$ cat src/rtl/fe_decode_queue.sv
// fe_decode_queue: in-order FIFO between decode and rename, flushed on mispredict.
// Optional same-cycle bypass when empty: define FE_DECODE_QUEUE_BYPASS_EN.
module fe_decode_queue #(
  parameter int WIDTH_P       = 32,
  parameter int DEPTH_P       = 8,
  parameter int ALMOST_FULL_P = 2
) (
  input  logic                       clk_i,
  input  logic                       reset_n_i,
  input  logic                       flush_i,
  input  logic                       valid_i,
  input  logic [WIDTH_P-1:0]         data_i,
  output logic                       ready_o,
  output logic                       valid_o,
  output logic [WIDTH_P-1:0]         data_o,
  input  logic                       ready_i,
  output logic [$clog2(DEPTH_P):0]   count_o,
  output logic                       almost_full_o
);

  localparam int AW = $clog2(DEPTH_P);
  localparam int CW = AW + 1;

  logic [WIDTH_P-1:0] mem_q [DEPTH_P];
  logic [AW-1:0]      wr_ptr_q, wr_ptr_d;
  logic [AW-1:0]      rd_ptr_q, rd_ptr_d;
  logic [CW-1:0]      count_q, count_d;
  logic [CW-1:0]      free_w;

  logic full_w;
  logic empty_w;
  logic push_w;
  logic pop_w;
  logic wr_en_w;

  assign full_w  = (count_q == CW'(DEPTH_P));
  assign empty_w = (count_q == '0);
  assign free_w  = CW'(DEPTH_P) - count_q;

  assign ready_o       = ~full_w & reset_n_i;
  assign count_o       = count_q;
  assign almost_full_o = (free_w <= CW'(ALMOST_FULL_P));

`ifdef FE_DECODE_QUEUE_BYPASS_EN
  logic byp_w;

  // Empty queue forwards the incoming entry straight to rename.
  assign byp_w   = empty_w & valid_i & ~flush_i & reset_n_i;
  assign valid_o = (~empty_w | byp_w) & ~flush_i & reset_n_i;
  assign data_o  = empty_w ? data_i : mem_q[rd_ptr_q];
  assign push_w  = valid_i & ready_o & ~flush_i;
  assign pop_w   = valid_o & ready_i & ~empty_w;
  assign wr_en_w = push_w & ~(byp_w & ready_i);
`else
  assign valid_o = ~empty_w & ~flush_i & reset_n_i;
  assign data_o  = mem_q[rd_ptr_q];
  assign push_w  = valid_i & ready_o & ~flush_i;
  assign pop_w   = valid_o & ready_i;
  assign wr_en_w = push_w;
`endif

  // Next-state pointers and occupancy; flush empties the queue.
  always_comb begin
    wr_ptr_d = wr_ptr_q;
    rd_ptr_d = rd_ptr_q;
    count_d  = count_q;
    if (flush_i) begin
      wr_ptr_d = '0;
      rd_ptr_d = '0;
      count_d  = '0;
    end else begin
      if (wr_en_w) wr_ptr_d = wr_ptr_q + AW'(1);
      if (pop_w)   rd_ptr_d = rd_ptr_q + AW'(1);
      unique case ({wr_en_w, pop_w})
        2'b10:   count_d = count_q + CW'(1);
        2'b01:   count_d = count_q - CW'(1);
        default: count_d = count_q;
      endcase
    end
  end

  // Pointer and count registers with synchronous reset.
  always_ff @(posedge clk_i) begin
    if (!reset_n_i) begin
      wr_ptr_q <= '0;
      rd_ptr_q <= '0;
      count_q  <= '0;
    end else begin
      wr_ptr_q <= wr_ptr_d;
      rd_ptr_q <= rd_ptr_d;
      count_q  <= count_d;
    end
  end

  // Entry storage; contents survive reset.
  always_ff @(posedge clk_i) begin
    if (reset_n_i && wr_en_w) begin
      mem_q[wr_ptr_q] <= data_i;
    end
  end

`ifndef SYNTHESIS
  // Protocol sanity checks on the registered state.
  always_ff @(posedge clk_i) begin
    if (reset_n_i) begin
      assert (!(wr_en_w && full_w))
        else $error("push into full queue");
      assert (!(pop_w && empty_w))
        else $error("pop from empty queue");
      assert (count_q <= CW'(DEPTH_P))
        else $error("count overflow");
    end
  end
`endif

endmodule

$ cat config.mk
export PLATFORM = asap7
export DESIGN_NAME = fe_decode_queue
export DESIGN_NICKNAME = d
export VERILOG_FILES = /design/src/rtl/fe_decode_queue.sv
export SDC_FILE = /design/constraint.sdc
export NUM_CORES = 1
export LEC_CHECK = 0
export BUFFER_PORTS_ARGS = -buffer_cell BUFx2_ASAP7_75t_R
export CAP_MARGIN = 20
export CORE_MARGIN = 1
export CORE_UTILIZATION = 58
export CORNER = BC
export DETAILED_ROUTE_END_ITERATION = 10
export PLACE_DENSITY = 0.77
export SLEW_MARGIN = 20
export SYNTH_ARGS = -nofsm -noshare
export SYNTH_HDL_FRONTEND = slang
export SYNTH_SLANG_ARGS = --single-unit
$ cat constraint.sdc
# times in ps, capacitances in fF
create_clock -name clk_i -period 515 [get_ports clk_i]
set_input_delay 103 -clock clk_i [delete_from_list [all_inputs] [get_ports clk_i]]
set_output_delay 103 -clock clk_i [all_outputs]
set_load 2 [all_outputs]
### Word-level counts from Yosys, hierarchy flattened

Memories as Yosys holds them, arrays and structs flattened. A register that Yosys moved wholly into a read port is not among the register bits.
Index checks and enable logic that the tools add are counted.

| word-level totals | value |
|---|---|
| flip-flop bits (word level) | 10 |
| bits in writable memories | 256 |
| output and inout bits | 39 |
| logic and storage cells | 32 |
| memories | 1 |

| cells by class | value |
|---|---|
| add/subtract/negate cells | 5 |
| magnitude comparators | 1 |
| eq/ne operators | 3 |
| muxes and demuxes | 5 |
| bitwise gates (word level) | 10 |
| reduce and logical (&&, ||, !) cells | 4 |

Memory list:

| name | words | width | read ports | clocked after Yosys merged registers in | write ports | line | RTL |
|---|---|---|---|---|---|---|---|
| mem_q | 8 | 32 | 1 | 1 | 1 | 24 | `logic [WIDTH_P-1:0] mem_q [DEPTH_P];` |

Operators with widths:

| kind | number |
|---|---|
| $pmux W4 S2 | 1 |
| $add A3 B1 Y3 const B | 2 |
| $and A1 B1 Y1 | 6 |
| $mux W3 | 2 |
| $add A4 B1 Y4 const B | 1 |
| $eq A4 B4 Y1 const B | 1 |
| $le A4 B2 Y1 const B | 1 |
| $logic_not A4 Y1 | 1 |
| $not A1 Y1 | 4 |
| $sub A4 B1 Y4 const B | 1 |
| $sub A4 B4 Y4 const A | 1 |
| $eq A2 B1 Y1 const B | 1 |
| $eq A2 B2 Y1 const B | 1 |
| $mux W1 | 2 |
| $reduce_bool A2 Y1 | 1 |
| $reduce_or A2 Y1 | 1 |
| $logic_and A1 B1 Y1 | 1 |

### Longest topological paths before layout

Gate-level depths: netlist of run 1.

| logic depth | value |
|---|---|
| word-level depth | 8 |
| depth in mapped cells | 11 |

### Worst setup path before layout of run 1

No wires, ideal clock.

| timing | value |
|---|---|
| kind | input port to flip-flop |
| from | in flush_i |
| to | reg count_q[2] (netlist: count_o[2]) |
| arrival | 264.9 ps |
| data required time | 499.6 ps |
| setup slack | 234.7 ps |
| stages on the path | 10 |
| cells stage by stage | INVx1 > OA211x2 > BUFx6f > AO21x1 > INVx1 > FAx1 > INVx1 > AOI211x1 > OR4x1 > NAND2x1 |

| between the ends | value |
|---|---|
| cells in the longest elaborated chain, start to end | 6 |

Ends and longest elaborated chain:

| item | line | RTL |
|---|---|---|
| start, declared | 10 | `input logic flush_i,` |
| $not A1 Y1 | 55, 57 |  |
| $and A1 B1 Y1 (2 in series) | 55 | `assign valid_o = ~empty_w & ~flush_i & reset_n_i;` |
| $and A1 B1 Y1 | 58 | `assign pop_w = valid_o & ready_i;` |
| $eq A2 B1 Y1 or $eq A2 B2 Y1 (tied branches) | 74 | `unique case ({wr_en_w, pop_w})` |
| $pmux W4 S2 or $reduce_bool A2 Y1 (tied branches) | - |  |
| end signal, assigned | 91 | `count_q <= count_d;` |
| end, declared | 27 | `logic [CW-1:0] count_q, count_d;` |

Parallel ways exist; a longest one is shown, timed or not.
A chain may end at the register's enable or synchronous reset.

==> flow_summary.yaml, run 1 <==
outcome:
  status: "finished clean"
sta:
  hold_slack_ps: 35.0
  fin_tns_setup_ps: 0
  worst-slew-pin-transition_ps: 249
  rsz0062_at_grt: "false"
  timing.slew.headroom: 0.223
  fmax_mhz: 2230
  finalSetupViolCount: 0
  min_period_over_period: 0.869
  drv_slew: 0
  finalHoldViolCount: 0
  clock_skew_ps: 6.27
  fin_crit_ps: 448
worst_setup_path:
  critPathMaxFanout: 128
  r2r.worst_path.cells: 6
  critPathRequiredTime_ps: 412
  crit_path_end_kind: "primary output"
  setup.worst_path.start_class: "flip-flop"
  cp.arrival_ps: 345
  worstSetupPathType: "reg2out"
finish:
  fillerInstances: 1647
  diodes: 0
  instances_no_fill: 1576
  final_nets: 1461
  synthToLayoutAreaGrowth_pct: 3.12
  drive_gt1_frac: 0.288
hold_path:
  worst_hold_path_type: "reg2reg"
  hold_depth: 1
yosys:
  synth_cells: 1440
  synth_top_area_share: 0.419
  synth_area_um2: 187
  syn_area_per_cell_um2: 0.130
  synth_flop_cell: "DFFHQNx1"
  synth.most_common_cell: "DFFHQNx1"
  synth_area_leaders: "DFFHQNx1 42%, NAND2x1 11%, OAI21x1 8.0%"
  synth-seq-cells: 269
  async_flop_share: 0
  yosysSeqAreaShare: 0.419
  yosys.area.top_type: "DFFHQNx1"
  synth_common_cells: "269 x DFFHQNx1, 228 x NAND2x1, 129 x NOR2x1"
  yosysWarnings: 1
  synth_cell_types: 32
  syn_nets: 1478
detailed_routing:
  vias: 11700
  wl_per_cell_um: 2.00
  vias_per_cell: 7.40
  remaining_drc_errors: 0
  ant_nets: 0
  drt_wl_total_um: 3150
  drt-initial-drc-count: 219
  firstDrtPassIters: 4
grt:
  grt_max_degree: 129
  grt_overflow: 0
  grt_first_pass_wirelength_um: 5190
  grt_pass1_vias: 11100
  grtUsageTotal: 0.0954
floorplan:
  coreArea_um2: 319
  die_y_um: 20.0
  pin_count: 76
  initial_core_util: 0.586
  rows: 66
  die_width_um: 20.0
  die-area_um2: 399
clock_tree:
  clk_latency_ps: 77
  path_clk_slew_ps: 13
  htree_levels: 1
  cts_tree: "done"
  cts_resized: 0
  cts_buffers: 30
  postCtsSetupBuffers: 0
  holdBufCountCts: 0
  clock-root-buffer: "BUFx4"
  clockBufferDepth: 3
  clock-sinks: 269
pwr:
  ir_drop_uv: 2390
  power_frac_clock: 0.372
  leakage_nw: 136
  p_per_area_nw_per_um2: 9210
  switchingPower_mw: 0.404
  internal_power_mw: 1.37
  finalPower_mw: 1.78
  power_frac_seq: 0.500
  power_frac_comb: 0.129
  swShare: 0.228
place:
  dp_hpwl_um: 1900
  placed_cells: 1523
  io_buffers: 75
  place.gp.congestion: 0.530
run:
  cap_violations: 0
[cells by family after synthesis]
| kind of cell | after synthesis | share of synthesized area |
|---|---|---|
| AOI/OAI and AO/OA | 462 | 0.262 |
| DFF | 269 | 0.419 |
| and+or+nand+nor | 453 | 0.215 |
| buffers and inverters | 252 | 0.0996 |
| adders and majority gates | 1 | 0.00109 |
| xor gates and xnor gates | 3 | 0.00257 |
[stage by stage]
stage / setup slack, ps / util / instance area (µm²)
after global placement: 170 / 0.579 / 185
after floorplan: 235 / - / 187
after detailed placement: 165 / 0.579 / 185
final: 67.4 / 0.604 / 193
after CTS: 84.0 / 0.604 / 193
after global routing: 76.0 / 0.604 / 193
[layout make-up]
class / count / area, µm² / share of cell area
Clock buffer: 52 / 7.87 / 0.0408
Clock inverter: 1 / 0.0729 / 0.000378
Inverter: 114 / 5.00 / 0.0259
Multi-Input combinational cell: 919 / 90.5 / 0.469
Sequential cell: 269 / 78.5 / 0.407
Tap cell: 132 / 3.85 / 0.0199
Timing Repair Buffer: 89 / 7.22 / 0.0374
[critical path, stage by stage, from the launching register on]
cell	delay [ps]
DFFHQNx2	46
BUFx6f	36
OA211x2	72
OR3x1	21
OA21x2	14
BUFx2	15
[final timing paths]
kind	start	end	slack (ps)
worst max-delay path	flip-flop	data_o[17]	67
worst min-delay path	mem_q[2][12]	mem_q[2][12]	35
worst min register to register	mem_q[2][12]	mem_q[2][12]	35
worst max register to register	count_o[2]	mem_q[6][25]	206
[power groups by stage]
| stage | logic (mW) | clock network, mW | registers [mW] |
|---|---|---|---|
| after floorplan | 0.196 | 0 | 0.911 |
| after global placement | 0.227 | 0 | 0.914 |
| after detailed placement | 0.229 | 0 | 0.914 |
| after CTS | 0.230 | 0.665 | 0.889 |
| after global routing | 0.240 | 0.690 | 0.890 |
| final | 0.229 | 0.660 | 0.888 |
[metal layers]
layer	wire [µm]	vias up	track usage
M7	0	-	0
M6	0	0	0
M5	67	0	0.0174
M4	257	80	0.0197
M3	1530	541	0.197
M2	1290	6352	0.228
M1	-	4687	-
[layout by cell type, fill, tap and decap left out, types with 3 or more instances in the layout]
cell	instances
DFFHQNx1	267
NAND2x1	228
NOR2x1	129
OAI21x1	128
INVx1	113
AO21x1	110
OA211x2	98
BUFx2	84
OA21x2	68
AO21x2	55
OR3x1	33
OR2x2	31
BUFx8	27
BUFx4f	9
BUFx6f	9
AND2x2	6
AND3x1	6
AND3x2	5
BUFx3	5
AND4x1	4
OR4x1	3
AND5x2	3
BUFx4	3
BUFx12	3
[registers in the layout, indices dropped and copies added (netlist names), named ones only]
signal and count:
count_o 4, wr_ptr_q 3, mem_q 256, rd_ptr_q 3
(Power assumes the default switching activity.)
==> run 2: changes to the inputs <==
--- a/config.mk
+++ b/config.mk
@@ -11,8 +11,9 @@
 export CORE_UTILIZATION = 58
 export CORNER = BC
 export DETAILED_ROUTE_END_ITERATION = 10
-export PLACE_DENSITY = 0.77
+export PLACE_DENSITY = 0.88
 export SLEW_MARGIN = 20
 export SYNTH_ARGS = -nofsm -noshare
 export SYNTH_HDL_FRONTEND = slang
 export SYNTH_SLANG_ARGS = --single-unit
+export TNS_END_PERCENT = 50
==> run 2 against run 1 <==
Net effect:
- sequential power is essentially flat
- register-to-register slack better by 6 ps
- fmax rose by 0.64%
- count of clock-buffer cells in the layout is the same
- via count up 1.4%
- power is 0.85% lower
- cell area barely moved
- critical path depth up 1
- hold slack got worse by 0.14 ps
- clock power shrank 3%
- final cell count is essentially flat
- critical endpoint is now data_o[15]
==> flow_summary.yaml, run 2 (synthesized netlist as in run 1, its figures left out) <==
finish:
  largest_register_ffs: 256
  mostFrequentLayoutCells: "267 x DFFHQNx1, 228 x NAND2x1, 129 x NOR2x1"
  register_area_um2: 78.5
  diodes: 0
  final_nets: 1462
  utilization: 0.604
  final_common_cell: "DFFHQNx1"
  fillerInstances: 1574
  multiInputGateArea_um2: 90.5
  synthToLayoutAreaGrowth_pct: 3.02
  largest_register: "mem_q"
  drive_gt1_frac: 0.289
clock_tree:
  postCtsSetupBuffers: 0
  clock-root-buffer: "BUFx4"
  holdBufCountCts: 0
  clk_latency_ps: 77
  cts_tree: "done"
  htree_levels: 1
  clockBufferDepth: 3
  path_clk_slew_ps: 12
  cts_buffers: 31
  clock-sinks: 269
  cts_resized: 0
floorplan:
  pin_count: 76
  die_width_um: 20.0
  die-area_um2: 399
  rows: 66
  die_y_um: 20.0
  initial_core_util: 0.586
  coreArea_um2: 319
detailed_routing:
  vias: 11800
  remaining_drc_errors: 0
  vias_per_cell: 7.50
  ant_nets: 0
  wl_per_cell_um: 2.02
  drt-initial-drc-count: 265
  firstDrtPassIters: 4
  drt_wl_total_um: 3190
worst_setup_path:
  critical-path-max-stage-delay_ps: 52
  critPathBufInv: 3
  critPathRequiredTime_ps: 412
  setup.worst_path.start_class: "flip-flop"
  worstPathCellList: "BUFx6f, BUFx6f, OA211x2, OR3x1, OA21x2, BUFx2"
  slowest_stage: "BUFx6f"
  crit_path_frequent_cell: "BUFx6f"
  cp.arrival_ps: 342
  crit_path_end_kind: "primary output"
  critPathMaxFanout: 83
  critPathTopFamily: "buffers and inverters"
  worstSetupPathType: "reg2out"
sta:
  finalHoldViolCount: 0
  rsz0062_at_grt: "false"
  timing.slew.headroom: 0.336
  min_period_over_period: 0.864
  drv_slew: 0
  fmax_mhz: 2250
  worst-slew-pin-transition_ps: 213
  fin_tns_setup_ps: 0
  finalSetupViolCount: 0
  fin_crit_ps: 445
  clock_skew_ps: 6.02
place:
  place.gp.congestion: 0.531
  io_buffers: 75
  dp_hpwl_um: 1950
pwr:
  p_per_area_nw_per_um2: 9140
  ir_drop_uv: 2530
  leakage_nw: 136
grt:
  grt_max_degree: 129
  grt_pass1_vias: 11300
  grtUsageTotal: 0.0960
  grt_first_pass_wirelength_um: 5250
  grt_overflow: 0
hold_path:
  worst_hold_path_type: "reg2reg"
outcome:
  status: "finished clean"
run:
  cap_violations: 0
==> run 2: routing by layer <==
layer / global-route usage / up-vias / routed length [µm]
M7: 0 / - / 0
M6: 0 / 0 / 0
M5: 0.0160 / 0 / 71
M4: 0.0201 / 84 / 298
M3: 0.207 / 542 / 1610
M2: 0.220 / 6510 / 1200
M1: - / 4689 / -
==> run 2: final timing paths <==
check / start / endpoint / slack (ps) / depth (start not counted)
setup / recovery: flip-flop / data_o[15] / 70 / 6
hold / removal: mem_q[2][12] / mem_q[2][12] / 35 / 1
setup reg to reg: count_o[2] / mem_q[1][4] / 212 / 6
hold reg to reg: mem_q[2][12] / mem_q[2][12] / 35 / 1
==> run 2: final cells by class <==
type                       count  share of cell area
timing repair buffer          89              0.0377
multi-input combinational    919               0.469
clock inverter                 2            0.000756
tap                          132              0.0200
clock buffer                  52              0.0392
inverter                     114              0.0259
sequential                   269               0.407
==> run 2: through the flow <==
step	hold WS, ps	cell area (µm²)	setup WS [ps]	cells	power (mW)
global route	35.7	193	65.7	1577	1.80
finish	34.8	193	70.3	1577	1.76
detailed placement	34.8	185	162	1523	1.14
CTS	35.1	193	79.0	1577	1.77
floorplan	33.7	187	235	1440	1.11
global placement	34.7	185	167	1523	1.14
==> run 2: worst reg2reg max path, delay by kind of cell (launching register included) <==
kind / cells / stage delay, ps
simple gates: 3 / 131
flops: 1 / 54
compound gates: 2 / 57
buf+inv: 1 / 57
==> run 2: power breakdown <==
| group | total (mW) | internal [mW] | leakage (nW) | switching [mW] |
|---|---|---|---|---|
| Sequential | 0.889 | 0.852 | 35.7 | 0.0362 |
| Clock | 0.643 | 0.363 | 6.40 | 0.280 |
| Combinational | 0.231 | 0.139 | 93.9 | 0.0914 |
| Total | 1.76 | 1.35 | 136 | 0.407 |
==> run 3: changes to the inputs <==
--- a/config.mk
+++ b/config.mk
@@ -8,10 +8,10 @@
 export BUFFER_PORTS_ARGS = -buffer_cell BUFx2_ASAP7_75t_R
 export CAP_MARGIN = 20
 export CORE_MARGIN = 1
-export CORE_UTILIZATION = 58
+export CORE_UTILIZATION = 50
 export CORNER = BC
 export DETAILED_ROUTE_END_ITERATION = 10
-export PLACE_DENSITY = 0.88
+export PLACE_DENSITY = 0.79
 export SLEW_MARGIN = 20
 export SYNTH_ARGS = -nofsm -noshare
 export SYNTH_HDL_FRONTEND = slang
==> run 3 against run 2 <==
Net effect:
- final cell count grew 0.95%
- global-route usage decreased by 0.65 points
- routed wire length up 6.2%
- critical path type unchanged
- highest routed layer unchanged
==> flow_summary.yaml, run 3 (synthesized netlist as in run 1, its figures left out) <==
outcome:
  status: "finished clean"
clock_tree:
  postCtsSetupBuffers: 0
  clockBufferDepth: 3
  clock-sinks: 269
  clock-root-buffer: "BUFx4"
  cts_tree: "done"
  clk_latency_ps: 76
  cts_resized: 0
  htree_levels: 1
  cts_buffers: 31
  path_clk_slew_ps: 13
  holdBufCountCts: 0
pwr:
  leakage_nw: 136
  ir_drop_uv: 3250
  p_per_area_nw_per_um2: 9060
sta:
  rsz0062_at_grt: "false"
  hold_slack_ps: 35.0
  finalSetupViolCount: 0
  fmax_mhz: 2100
  drv_slew: 0
  fin_tns_setup_ps: 0
  fin_crit_ps: 476
  timing.slew.headroom: 0.0476
  min_period_over_period: 0.925
  finalHoldViolCount: 0
  clock_skew_ps: 4.89
  worst-slew-pin-transition_ps: 305
detailed_routing:
  vias: 11700
  drt_wl_total_um: 3380
  ant_nets: 0
  remaining_drc_errors: 0
  drt-initial-drc-count: 241
  wl_per_cell_um: 2.13
  firstDrtPassIters: 3
  vias_per_cell: 7.37
finish:
  register_area_um2: 78.5
  fin_area_um2: 193
  fillerInstances: 1937
  utilization: 0.523
  largest_register_ffs: 256
  largest_register: "mem_q"
  final_nets: 1465
  synthToLayoutAreaGrowth_pct: 3.24
  multiInputGateArea_um2: 90.5
  diodes: 0
  mostFrequentLayoutCells: "267 x DFFHQNx1, 228 x NAND2x1, 129 x NOR2x1"
  drive_gt1_frac: 0.291
  final_common_cell: "DFFHQNx1"
run:
  cap_violations: 0
worst_setup_path:
  reg2reg_to: "mem_q[2][29]"
  cp-endpoint: "data_o[7]"
  worstSetupPathType: "reg2out"
  critPathMaxFanout: 38
  critPathRequiredTime_ps: 412
  cp.arrival_ps: 373
  r2r_start: "count_o[2]"
  r2r.worst_path.cells: 6
  crit_path_end_kind: "primary output"
  r2r_slack_ps: 218
  setup.worst_path.start_class: "flip-flop"
place:
  dpl_cell_area_um2: 186
  place.gp.congestion: 0.527
  dp_hpwl_um: 2030
  io_buffers: 75
floorplan:
  initial_core_util: 0.506
  die_width_um: 21.3
  die-area_um2: 456
  pin_count: 76
  die_y_um: 21.3
  coreArea_um2: 370
  rows: 71
grt:
  grt_pass1_vias: 10800
  grt_first_pass_wirelength_um: 5400
  grt_max_degree: 96
  grtUsageTotal: 0.0895
  grt_overflow: 0
hold_path:
  min_from: "mem_q[3][25]"
  worst_hold_path_type: "reg2reg"
-- run 3: worst max-delay path, cell delays in order, from the launching register on --
cell and delay [ps]:
DFFHQNx2 79, INVx2 63, BUFx6f 40, OA211x2 41
OR3x1 21, OA21x2 14, BUFx2 15
-- run 3: worst min-delay path by stage --
stage | depth (start not counted) | to | slack [ps]
after global placement | 1 | mem_q[2][12] | 35
after detailed placement | 1 | mem_q[2][12] | 35
after floorplan | 1 | mem_q[2][12] | 34
final | 1 | mem_q[3][25] | 35
after CTS | 1 | mem_q[3][30] | 35
after global routing | 1 | mem_q[2][27] | 35
-- run 3: stage by stage --
stage,std cells,power (mW),setup WS [ps]
after floorplan,1440,1.11,235
after global placement,1536,1.14,135
after detailed placement,1536,1.14,129
after CTS,1592,1.76,44.6
after global routing,1592,1.80,24.6
final,1592,1.75,38.7
-- run 3: per-layer routing --
layer  routed length [µm]  global-route usage
M2                   1420               0.217
M3                   1630               0.180
M5                     80              0.0177
M7                      0                   0
M4                    251              0.0200
M6                      0                   0
-- run 3: layout make-up --
cell class,instances,share of cell area
Inverter,114,0.0259
Timing Repair Buffer,92,0.0387
Sequential cell,269,0.406
Tap cell,142,0.0214
Clock inverter,2,0.000755
Multi-Input combinational cell,919,0.468
Clock buffer,54,0.0387
-- run 3: report_power, final --
| part | switching, mW | leakage (nW) | internal (mW) |
|---|---|---|---|
| Combinational | 0.0904 | 94.1 | 0.139 |
| Clock | 0.282 | 6.21 | 0.351 |
| Sequential | 0.0362 | 35.7 | 0.852 |
